$ cat config.mk
export PLATFORM = ihp-sg13g2
export DESIGN_NAME = shift_pin_nib_out
export DESIGN_NICKNAME = d
export VERILOG_FILES = /design/src/rtl/shift_pin_nib_out.sv
export SDC_FILE = /design/constraint.sdc
export NUM_CORES = 1
export LEC_CHECK = 0
export BUFFER_PORTS_ARGS = -buffer_cell sg13g2_buf_1
export CORE_MARGIN = 18
export CORE_UTILIZATION = 46
export CTS_CLUSTER_SIZE = 6
export DETAILED_ROUTE_END_ITERATION = 8
export GPL_TIMING_DRIVEN = 0
export PLACE_DENSITY = 0.7
export SYNTH_ARGS = -nofsm -noshare
export SYNTH_HDL_FRONTEND = slang
export SYNTH_SLANG_ARGS = --single-unit
$ cat constraint.sdc
create_clock -name clk -period 1.19 [get_ports clk]
set_clock_uncertainty 0.1 [all_clocks]
set_input_delay 0.0595 -clock clk [delete_from_list [all_inputs] [get_ports clk]]
set_output_delay 0.0595 -clock clk [all_outputs]
set_load 0.02 [all_outputs]
$ cat src/rtl/shift_pin_nib_out.sv
// Parallel-in / nibble-out transmitter: a byte goes into a one-entry holding register
// and is then presented MSB-nibble-first on dout, one nibble per qualified shift strobe.
module shift_pin_nib_out #(
   parameter int NIB_W   = 4,
   parameter int NUM_NIB = 2,
   localparam int W      = NIB_W * NUM_NIB
) (
   input  logic           clk,
   input  logic           rst_n,
   input  logic           select,
   input  logic           load,
   input  logic [0:W-1]   din,
   input  logic           shift,
   input  logic           clr_err,
   output logic [0:NIB_W-1] dout,
   output logic           dout_oe,
   output logic           hold_full,
   output logic           busy,
   output logic           done,
   output logic           overrun,
   output logic           underrun
);

   localparam int CNT_W = (NUM_NIB > 1) ? $clog2(NUM_NIB) : 1;
   localparam logic [CNT_W-1:0] LAST_CNT = CNT_W'(NUM_NIB - 1);

   typedef enum logic [0:0] {
      IDLE   = 1'b0,
      ACTIVE = 1'b1
   } state_t;

   state_t             state_r, state_s;
   logic [0:W-1]       hold_r, hold_s;
   logic [0:W-1]       sr_r, sr_s;
   logic [CNT_W-1:0]   cnt_r, cnt_s;
   logic               hold_full_r, hold_full_s;
   logic               done_r, done_s;
   logic               overrun_r, overrun_s;
   logic               underrun_r, underrun_s;
   logic               oe_r;
   logic [0:NIB_W-1]   dout_r, dout_s;
   logic               take_s;
   logic               ovr_set_s;
   logic               unr_set_s;

   // Next-state logic: holding-register transfer, nibble shifting and flag updates
   always_comb begin
      state_s     = state_r;
      hold_s      = hold_r;
      sr_s        = sr_r;
      cnt_s       = cnt_r;
      hold_full_s = hold_full_r;
      done_s      = 1'b0;
      take_s      = 1'b0;
      ovr_set_s   = 1'b0;
      unr_set_s   = 1'b0;
      if (select) begin
         case (state_r)
            IDLE: begin
               if (shift) begin
                  unr_set_s = 1'b1;
               end else begin
                  unr_set_s = 1'b0;
               end
               if (hold_full_r) begin
                  take_s = 1'b1;
               end else begin
                  take_s = 1'b0;
               end
            end
            ACTIVE: begin
               if (shift) begin
                  sr_s  = {sr_r[NIB_W:W-1], {NIB_W{1'b0}}};
                  cnt_s = cnt_r + CNT_W'(1);
                  if (cnt_r == LAST_CNT) begin
                     done_s = 1'b1;
                     if (hold_full_r) begin
                        take_s = 1'b1;
                     end else begin
                        state_s = IDLE;
                     end
                  end else begin
                     done_s = 1'b0;
                  end
               end else begin
                  state_s = state_r;
               end
            end
            default: begin
               state_s = IDLE;
            end
         endcase
         // A transfer empties hold; a same-cycle load refills it and is then not an overrun
         if (take_s) begin
            sr_s        = hold_r;
            cnt_s       = {CNT_W{1'b0}};
            state_s     = ACTIVE;
            hold_full_s = 1'b0;
         end else begin
            hold_full_s = hold_full_r;
         end
         if (load) begin
            hold_s      = din;
            hold_full_s = 1'b1;
            ovr_set_s   = hold_full_r & ~take_s;
         end else begin
            hold_s = hold_r;
         end
      end else begin
         state_s = state_r;
      end
      overrun_s  = ovr_set_s | (overrun_r & ~clr_err);
      underrun_s = unr_set_s | (underrun_r & ~clr_err);
      if (state_s == ACTIVE) begin
         dout_s = sr_s[0:NIB_W-1];
      end else begin
         dout_s = {NIB_W{1'b0}};
      end
   end

   // State and output registers
   always_ff @(posedge clk or negedge rst_n) begin
      if (!rst_n) begin
         state_r     <= IDLE;
         hold_r      <= {W{1'b0}};
         sr_r        <= {W{1'b0}};
         cnt_r       <= {CNT_W{1'b0}};
         hold_full_r <= 1'b0;
         done_r      <= 1'b0;
         overrun_r   <= 1'b0;
         underrun_r  <= 1'b0;
         oe_r        <= 1'b0;
         dout_r      <= {NIB_W{1'b0}};
      end else begin
         state_r     <= state_s;
         hold_r      <= hold_s;
         sr_r        <= sr_s;
         cnt_r       <= cnt_s;
         hold_full_r <= hold_full_s;
         done_r      <= done_s;
         overrun_r   <= overrun_s;
         underrun_r  <= underrun_s;
         oe_r        <= select;
         dout_r      <= dout_s;
      end
   end

   assign dout      = dout_r;
   assign dout_oe   = oe_r;
   assign hold_full = hold_full_r;
   assign busy      = (state_r == ACTIVE);
   assign done      = done_r;
   assign overrun   = overrun_r;
   assign underrun  = underrun_r;

endmodule

# After elaboration in Yosys (flattened, before gate mapping)
# Cells that the tools add are included.
# classes
reduce_logical	6
muxes	29
bitwise	8
n_addsub	1
# op_table
operator	count
$mux 8	4
$mux 1	23
$reduce_bool 2->1	3
$mux 4	1
$reduce_and 2->1	2
$and 1x1->1	3
$not 1->1	3
$reduce_and 3->1	1
$or 1x1->1	2
$pmux 1 s2	1
$add 1x1->1 const B	1
# word_totals
wordCells	55
in_bits	14
regBits	27

# Longest topological paths before layout
# Gate-level depths: netlist of the first run.
# logic_depth
ltp_word	10
ltp_mapped	5

# Worst setup path before layout of the first run
# OpenSTA, ideal clock, no wires.
# synth_path
path_type	reg-to-reg
from	reg hold_full_r (netlist: hold_full)
to	reg dout_r, in the netlist dout[0]
arrival_time_ps	659
n_path_buf	1
setup_time_ps	130
path_slack_ps	301
stages_incl_launch_ff	5
cell_sequence	dfrbpq_1 buf_8 and2_1 nor4_1 nor4_1
# synth_between
elab_chain_len	8
word_cells_on_any_way	13
cone_classes	mux: 13
# synth_rtl
element	line_no	text
from (decl)	36	logic hold_full_r, hold_full_s;
from (signal assigned)	139	hold_full_r <= hold_full_s;
$mux 1 *	65, 77	
$mux 1	75	if (cnt_r == LAST_CNT) begin
$mux 1	72	if (shift) begin
$pmux 1 s2	58	case (state_r)
$mux 1	57	if (select) begin
$mux 8 or $mux 1 (tied branches)	94	if (take_s) begin
$mux 8 or $mux 1 (tied branches)	57	
$mux 4 *	114	if (state_s == ACTIVE) begin
named net dout_s, one bit	41	logic [0:NIB_W-1] dout_r, dout_s;
to (signal assigned)	133	dout_r <= {NIB_W{1'b0}};
to (signal assigned)	144	dout_r <= dout_s;
to (decl)	41	
# Mark *: on every way through the listed nets, which the timed path passes. The rest lies on a longest branch. The select of a mux whose other input is x is not followed.
# A chain may end at the register's enable or synchronous reset.

# Final worst setup path of the first run
# Same ends and word-level chain as after synthesis.

==> metrics.md, run 1 <==
| Metric | Value |
|---|---|
| Final-stage net count | 169 |
| Overall via count from detail_route | 887 |
| Largest stage delay on the critical path | 230 ps |
| Cell area after technology mapping | 2150 um^2 |
| Crit-path most repeated cell | sg13g2_nor4_1 |
| Die footprint | 10,900 um^2 |
| HPWL reported at the end of detailed placement | 2820 um |
| Cts bufs inserted | 5 |
| Uppermost routed layer | Metal5 |
| Pin count of the biggest net entering global routing | 9 |
| Cell types with the highest counts after synthesis | sg13g2_dfrbpq_1 (27), sg13g2_a21oi_1 (14), sg13g2_inv_1 (9), sg13g2_mux2_1 (9), sg13g2_nor4_1 (8) |
| Cell Chain, Critical Path | buf_8 -> buf_1 -> and2_2 -> nor4_1 -> nor4_1 |
| Total wirelength of the detailed-routed design | 3780 um |
| CP max-delay cell | sg13g2_dfrbpq_1 |
| Peak supply drop | 0.00516 V |
| Root buffer cell | sg13g2_buf_2 |
| Average wire per standard cell | 24.5 um |
| Number of maximum-capacitance constraint violations | 0 |
| Number of standard cells in the final layout excluding fillers | 154 |
| Area growth from synthesis to layout | 24.4% |
| Top area cells in the synthesized netlist | sg13g2_dfrbpq_1 (62%), sg13g2_mux2_1 (7.6%), sg13g2_a21oi_1 (5.9%) |
| Antenna Nets Post-Route | 0 |
| Min-Delay Path Class | in -> reg |
| Maximum clock frequency | 887 MHz |
| GP Congestion | 0.473 |
| Htree depth | 2 |
| Diodes inserted | 0 |
| Metal2 WL | 2180 um |
| Average cell area after synthesis | 21.0 um^2 |
| Via count of the first global-routing pass | 962 |
| Sum of Metal4 wire segment lengths after detailed routing | 105 um |
| Top-Level Pins | 24 |
| Count of yosys warnings during synthesis | 1 |
| Minimum period implied by the final worst setup slack | 1130 ps |
| CTS tree | done |
| Cells after Synth | 102 |
| Post-synth top area share | 0.616 |
| Post-route fraction of the period consumed by the critical path | 0.947 |
| Aggregate global routing overflow | 0 |
| Total of flip-flops plus latches after synthesis | 27 |
| Cell type contributing the most total cell area after synthesis | sg13g2_dfrbpq_1 |
| CP delay by family, top | simple AND/OR/NAND/NOR gates |
| Clock Path Buffers | 2 |
| Reported leakage power | 121 nW |
| Synth cell types | 21 |
| Sum of buffers and inverters on the critical path | 2 |
| Syn Nets | 116 |
| Overall fraction of global-route tracks in use | 0.0537 |
| Max-slew violations | 0 |
| Run status | finished, final reports clean |
| Metal3 Wirelength | 1490 um |
| Startpoint class of the critical path | flip-flop |
| Taps Inserted | 0 |
| Post-route DRC violation count | 0 |
| Core area | 4350 um^2 |
| Least-Margin Pin Slew | 237 ps |
| Setup CP Type | reg -> reg |
| Routed via count divided by cell count | 5.76 |
| Initial drt markers | 58 |
| Worst-skew pair later-pin latency | 210 ps |
| Sequential cell area fraction in the yosys report | 0.616 |
| Initial antenna violation count | 0 |
| Share of post-route cells with drive strength above 1 | 0.110 |
| Placed cell count | 135 |
| Cell row count | 17 |
| Maximum fanout along the worst path | 8 |
| Length of the first detailed-routing pass in iterations | 4 |
| Horizontal extent of the die | 104 um |
| Starting utilization of the core area | 0.494 |
| WP data arrival | 1110 ps |
| Sinks on Clock Net | 27 |
| Sort of element at the end of the critical path | flip-flop |
| Most used flip-flop cell after synthesis | sg13g2_dfrbpq_1 |
| Wire length of the first global-routing pass | 6180 um |
| Clock-pin slew of the registers on the worst-case setup and hold paths | 80 ps |
| Pins over their fanout limit | 0 |
| Crit path required time | 1170 ps |
| # setup viols final | 0 |
| Number of buffers inserted by port buffering | 23 |
| Power Dens Cells | 975 nW/um^2 |
| Final TNS setup | 0 ps |
| Max-Slew Margin vs Limit | 0.905 |
| Final hold violations | 0 |
| Vertical extent of the die | 104 um |
| Unrepaired setup endpoints after global routing | yes |
| Most common cell in the synthesized netlist | sg13g2_dfrbpq_1 |
==> layout by cell type (no fill, tap or decap), drive strengths merged <==
master,instances
a21o,4
nand3,1
nand4,1
nor2,1
buf,44
a22oi,1
mux2,10
nand3b,4
dlygate4sd3,12
nor4,8
dfrbpq,27
nand2,5
a21oi,14
and2,2
o21ai,5
nand2b,1
inv,10
nor3,4
==> cell families (layout without fill, tap and decap cells) <==
family          after synthesis  in the layout  share of synthesized area
compound gates               24             24                      0.109
flops                        27             27                      0.616
mux                          10             10                     0.0854
simple gates                 27             27                      0.127
buf+inv                      14             66                     0.0626
==> sequential cells by signal (all words and copies together), names as in the netlist <==
| name | cells |
|---|---|
| dout | 4 |
| overrun | 1 |
| dout_oe | 1 |
| cnt_r | 1 |
| hold_full | 1 |
| done | 1 |
| busy | 1 |
| hold_r | 8 |
| underrun | 1 |
| sr_r | 8 |
==> per-stage QoR <==
stage	setup WS, ps	hold slack, ps	power, mW	cell area (um^2)	util
3_5_place_dp	-92.5	88.6	2.31	2390	0.549
3_3_place_gp	195	83.3	2.26	2310	0.532
6_report	63.2	21.7	2.60	2670	0.614
5_1_grt	-29.0	18.2	2.74	2670	0.614
2_1_floorplan	301	-8.27	2.11	2150	-
4_1_cts	46.3	14.6	2.59	2630	0.605
==> tightest hold or removal path: cells and delay by family <==
kind,cells,cell delay (ps)
AND/OR/NAND/NOR,2,80
buffers and inverters,2,160
==> cell type report <==
type | count | area, um^2
fill | 228 | 1680
sequential | 27 | 1320
multi-input combinational | 61 | 713
timing repair buffer | 46 | 450
buffer | 5 | 85.3
inverter | 9 | 49.0
clock buffer | 5 | 45.4
clock inverter | 1 | 5.44
==> metal layers <==
| layer | up-vias | global-route usage |
|---|---|---|
| Metal1 | 487 | - |
| Metal2 | 376 | 0.150 |
| Metal3 | 22 | 0.0747 |
| Metal4 | 2 | 0 |
| Metal5 | - | 0 |
==> report_power, final <==
part,switching (mW),internal [mW]
Sequential,0.0967,1.61
Combinational,0.338,0.299
Clock,0.174,0.0871
==> timing repair <==
item,in CTS,in global routing
resized for setup,0,3
setup buffers,0,1
endpoints found under the setup margin,0,5
hold endpoints to repair,13,0
hold buffers,12,0
==> path summary, 6_finish.rpt <==
check	from	end	slack, ps	cells past startpoint
max	hold_full	dout[0]	60	5
max reg2reg	hold_full	dout[0]	60	5
max in group asynchronous	rst_n	hold_r[4]	660	3
min reg2reg	overrun	overrun	200	2
min in group asynchronous	rst_n	sr_r[3]	230	3
min	select	done	20	4
Note: power is estimated with default switching activity, not from simulation.
==> run 2, diff against run 1 <==
Clock period 1.19 ns to 1.5 ns, I/O delays scaled along.
==> run 2 against run 1 <==
Effect of this change:
- hold slack lost 2.2 ps
- die area did not move
- cell count is 1.3% lower
- clock power fell by 21%
- first-iteration DRC count fell by 14%
==> metrics.md, run 2 (synthesized netlist as in run 1, its figures left out) <==
| Metric | Value |
|---|---|
| Overall fraction of global-route tracks in use | 0.0531 |
| Maximum clock frequency | 723 MHz |
| Power Dens Cells | 778 nW/um^2 |
| Worst hold path startpoint | shift |
| Core area | 4350 um^2 |
| WP data arrival | 1340 ps |
| Length of the first detailed-routing pass in iterations | 6 |
| Max-slew violations | 0 |
| Area growth from synthesis to layout | 22.0% |
| Post-route fraction of the period consumed by the critical path | 0.923 |
| Overall via count from detail_route | 855 |
| Top-Level Pins | 24 |
| Antenna Nets Post-Route | 0 |
| Final hold slack | 19.5 ps |
| Routed via count divided by cell count | 5.63 |
| HPWL reported at the end of detailed placement | 2820 um |
| Placed cell area | 2390 um^2 |
| Initial drt markers | 50 |
| Maximum fanout along the worst path | 8 |
| Sort of element at the end of the critical path | flip-flop |
| Largest stage delay on the critical path | 350 ps |
| Number of buffers inserted by port buffering | 23 |
| Post-route DRC violation count | 0 |
| Least-Margin Pin Slew | 237 ps |
| Run status | finished, final reports clean |
| Area taken by multi-input logic gates | 689 um^2 |
| CTS tree | done |
| Pins over their fanout limit | 0 |
| Commonest non-fill, non-tap cell in the layout | sg13g2_buf_1 |
| Cell row count | 17 |
| Die footprint | 10,900 um^2 |
| Sinks on Clock Net | 27 |
| Post CTS Setup Buffer Count | 0 |
| Clock Path Buffers | 2 |
| Average wire per standard cell | 24.4 um |
| Area of all placed cells without fillers | 2620 um^2 |
| Htree depth | 2 |
| Number of filler cells placed in the layout | 234 |
| Final hold violations | 0 |
| Cts bufs inserted | 5 |
| Startpoint class of the critical path | primary input |
| Number of logic stages on the critical path including buffering | 8 |
| Final TNS setup | 0 ps |
| Crit path required time | 1450 ps |
| Commonest cells after routing, fill and taps aside | sg13g2_buf_1 (32), sg13g2_dfrbpq_1 (27), sg13g2_a21oi_1 (14), sg13g2_dlygate4sd3_1 (11), sg13g2_inv_1 (10) |
| Min-Delay Path Class | in -> reg |
| Cell Chain, Critical Path | dlygate4sd3_1 -> buf_1 -> buf_8 -> buf_1 -> buf_4 -> buf_2 -> a21oi_1 -> nor4_1 |
| R2r setup slk | 350 ps |
| Number of maximum-capacitance constraint violations | 0 |
| Wire length of the first global-routing pass | 6110 um |
| Register area | 1320 um^2 |
| Root buffer cell | sg13g2_buf_2 |
| Worst r2r src | busy |
| Final-stage net count | 167 |
| Horizontal extent of the die | 104 um |
| Unrepaired setup endpoints after global routing | no |
| Max-Slew Margin vs Limit | 0.906 |
| Aggregate global routing overflow | 0 |
| Depth of the worst register-to-register path | 4 |
| Minimum period implied by the final worst setup slack | 1380 ps |
| CP max-delay cell | sg13g2_dlygate4sd3_1 |
| Diodes inserted | 0 |
| Pin count of the biggest net entering global routing | 9 |
| Taps Inserted | 0 |
| Hold Crit Endpoint | done |
| CP delay by family, top | buffers and inverters |
| Crit-path most repeated cell | sg13g2_buf_1 |
| Sum of buffers and inverters on the critical path | 6 |
| Total wirelength of the detailed-routed design | 3710 um |
| FF-to-FF End | dout[3] |
| Peak supply drop | 0.00343 V |
| Via count of the first global-routing pass | 963 |
| WHS Path Cells | 3 |
| Initial antenna violation count | 0 |
| # setup viols final | 0 |
| Starting utilization of the core area | 0.494 |
| Setup CP Type | in -> reg |
| Total Power Consumption | 2.04 mW |
| Vertical extent of the die | 104 um |
| Clock-pin slew of the registers on the worst-case setup and hold paths | 70 ps |
| Worst-skew pair later-pin latency | 210 ps |
| Share of post-route cells with drive strength above 1 | 0.0921 |
| GP Congestion | 0.473 |
| Reported leakage power | 122 nW |
-- run 2: power by group --
group	total, mW	switching, mW	internal [mW]
sequential	1.35	0.0743	1.28
combinational	0.480	0.261	0.219
clock	0.207	0.138	0.0691
total	2.04	0.473	1.56
-- run 2: stage by stage --
stage                     setup WS (ps)  utilization  instances
after floorplan                     611            -        102
after global placement              489        0.532        125
after detailed placement            202        0.549        135
after CTS                          60.2        0.602        152
after global routing               53.7        0.602        152
final                               116        0.602        152
-- run 2: final cells by class --
class | count | area share
Sequential cell | 27 | 0.505
Multi-Input combinational cell | 61 | 0.263
Timing Repair Buffer | 44 | 0.161
Buffer | 5 | 0.0326
Inverter | 9 | 0.0187
Clock buffer | 5 | 0.0173
Clock inverter | 1 | 0.00208
-- run 2: per-layer routing --
layer	GRT usage	vias up	wire length (um)
Metal1	-	482	-
Metal2	0.148	358	2170
Metal3	0.0741	15	1470
Metal4	0	0	76
Metal5	0	-	0
-- run 2: tightest hold or removal path: stages --
cell            delay, ps
sg13g2_buf_1          110
sg13g2_nand3_1         80
sg13g2_nor2_1          40
-- run 2: timing repair --
| item | CTS | global route |
|---|---|---|
| gates resized for setup | 0 | 1 |
| hold buffers | 11 | 0 |
| endpoints found under the hold margin | 12 | 0 |
| endpoints found under the setup margin | 0 | 2 |
-- run 2: how the worst max path moves through the flow --
stage,startpoint,end,slack [ps]
4_1_cts,select,dout[3],60
6_report,select,dout[3],120
5_1_grt,select,dout[3],50
3_3_place_gp,rst_n,dout[0],490
2_1_floorplan,hold_full,dout[0],610
3_5_place_dp,select,dout[3],200
==> run 3, diff against run 2 <==
Settings changed: PLACE_DENSITY 0.7 to 0.74.
==> run 3 against run 2 <==
Effect of this change:
- count of clock-buffer cells in the layout stayed put
- combinational power hardly changed
- highest routed layer unchanged
- power is 0.21% lower
- non-clock buffer count is 1 higher
- register-to-register slack better by 30 ps
- fmax is 1.4% higher
- sequential power hardly changed
- sequential share of layout area is 0.31 points lower
- hold slack better by 190 ps
- utilization is 0.38 points higher
- clock power hardly changed
- cell count is 0.66% higher
==> metrics.md, run 3 (synthesized netlist as in run 1, its figures left out) <==
| Metric | Value |
|---|---|
| Minimum period implied by the final worst setup slack | 1360 ps |
| CTS tree | done |
| Diodes inserted | 0 |
| Top-Level Pins | 24 |
| Clock-pin slew of the registers on the worst-case setup and hold paths | 70 ps |
| Root buffer cell | sg13g2_buf_2 |
| Least-Margin Pin Slew | 223 ps |
| Initial antenna violation count | 0 |
| Wire length of the first global-routing pass | 6290 um |
| Overall fraction of global-route tracks in use | 0.0534 |
| Peak supply drop | 0.00603 V |
| Max-slew violations | 0 |
| Post-route DRC violation count | 0 |
| Depth of the worst register-to-register path | 4 |
| Maximum clock frequency | 733 MHz |
| Vertical extent of the die | 104 um |
| Commonest cells after routing, fill and taps aside | sg13g2_buf_1 (32), sg13g2_dfrbpq_1 (27), sg13g2_a21oi_1 (14), sg13g2_dlygate4sd3_1 (12), sg13g2_inv_1 (10) |
| Sinks on Clock Net | 27 |
| Pin count of the biggest net entering global routing | 9 |
| Reported leakage power | 127 nW |
| HPWL reported at the end of detailed placement | 2720 um |
| Length of the first detailed-routing pass in iterations | 4 |
| Final TNS setup | 0 ps |
| Post-route fraction of the period consumed by the critical path | 0.910 |
| Antenna Nets Post-Route | 0 |
| Starting utilization of the core area | 0.494 |
| Final core utilization | 0.606 |
| Worst-skew pair later-pin latency | 200 ps |
| Clock Path Buffers | 2 |
| Via count of the first global-routing pass | 971 |
| Run status | finished, final reports clean |
| Power Dens Cells | 772 nW/um^2 |
| Overall via count from detail_route | 931 |
| Number of maximum-capacitance constraint violations | 0 |
| Average wire per standard cell | 23.8 um |
| Aggregate global routing overflow | 0 |
| Sort of element at the end of the critical path | flip-flop |
| Startpoint class of the critical path | primary input |
| Initial drt markers | 65 |
| Horizontal extent of the die | 104 um |
| Total wirelength of the detailed-routed design | 3640 um |
| Routed via count divided by cell count | 6.08 |
| Commonest non-fill, non-tap cell in the layout | sg13g2_buf_1 |
| Min-Delay Path Class | reg -> reg |
| Cts bufs inserted | 5 |
| Pins over their fanout limit | 0 |
| Maximum fanout along the worst path | 8 |
| Share of post-route cells with drive strength above 1 | 0.0915 |
| Setup CP Type | in -> reg |
| Max-Slew Margin vs Limit | 0.911 |
| Core area | 4350 um^2 |
| Die footprint | 10,900 um^2 |
| Htree depth | 2 |
| GP Congestion | 0.479 |
| Final hold violations | 0 |
| Cell row count | 17 |
| WHS Path Cells | 2 |
| Area growth from synthesis to layout | 22.7% |
| WP data arrival | 1320 ps |
| # setup viols final | 0 |
| Unrepaired setup endpoints after global routing | no |
| Taps Inserted | 0 |
| Final-stage net count | 168 |
| Crit path required time | 1450 ps |
| Number of buffers inserted by port buffering | 23 |
-- run 3: cell types whose count changed in the layout (fill, tap and decap cells not counted) --
cell and change:
sg13g2_dlygate4sd3_1 +1
-- run 3: final timing paths --
kind | to | start | slack (ps)
worst max-delay path | dout[3] | select | 140
worst min-delay path | underrun | underrun | 210
worst max register to register | dout[3] | busy | 380
worst min register to register | underrun | underrun | 210
max in group asynchronous | dout[0] | rst_n | 960
min in group asynchronous | sr_r[1] | rst_n | 250
-- run 3: routing by layer --
metal	up-vias	GRT usage	wire length [um]
Metal1	485	-	-
Metal2	426	0.149	2040
Metal3	20	0.0744	1480
Metal4	0	0	116
Metal5	-	0	0
-- run 3: report_power, final --
group,switching [mW],internal [mW]
sequential,0.0709,1.28
clock,0.136,0.0691
combinational,0.261,0.221
-- run 3: timing repair --
item	CTS	global route
hold buffers	12	0
endpoints found under the setup margin	0	3
setup buffers	0	0
hold endpoints to repair	13	0
resized for setup	0	1
-- run 3: area by class of cell --
type | count | area (um^2)
Fill cell | 215 | 1710
Sequential cell | 27 | 1320
Multi-Input combinational cell | 61 | 689
Timing Repair Buffer | 45 | 437
Buffer | 5 | 85.3
Inverter | 9 | 49.0
Clock buffer | 5 | 45.4
Clock inverter | 1 | 5.44
-- run 3: per-stage QoR --
step / instance area, um^2 / setup WS, ps / std cells / total power [mW] / hold slack, ps
3_5_place_dp: 2390 / 221 / 135 / 1.83 / 105
6_report: 2630 / 136 / 153 / 2.03 / 208
5_1_grt: 2630 / 44.2 / 153 / 2.14 / 226
4_1_cts: 2630 / 67.1 / 153 / 2.04 / 209
2_1_floorplan: 2150 / 611 / 102 / 1.68 / 7.23
3_3_place_gp: 2310 / 489 / 125 / 1.80 / 99.1
-- run 3: critical path, cell delays in order --
cell and delay, ps:
sg13g2_dlygate4sd3_1 350, sg13g2_buf_1 100, sg13g2_buf_8 90, sg13g2_buf_1 160
sg13g2_buf_4 150, sg13g2_buf_2 130, sg13g2_a21oi_1 100, sg13g2_nor4_1 160
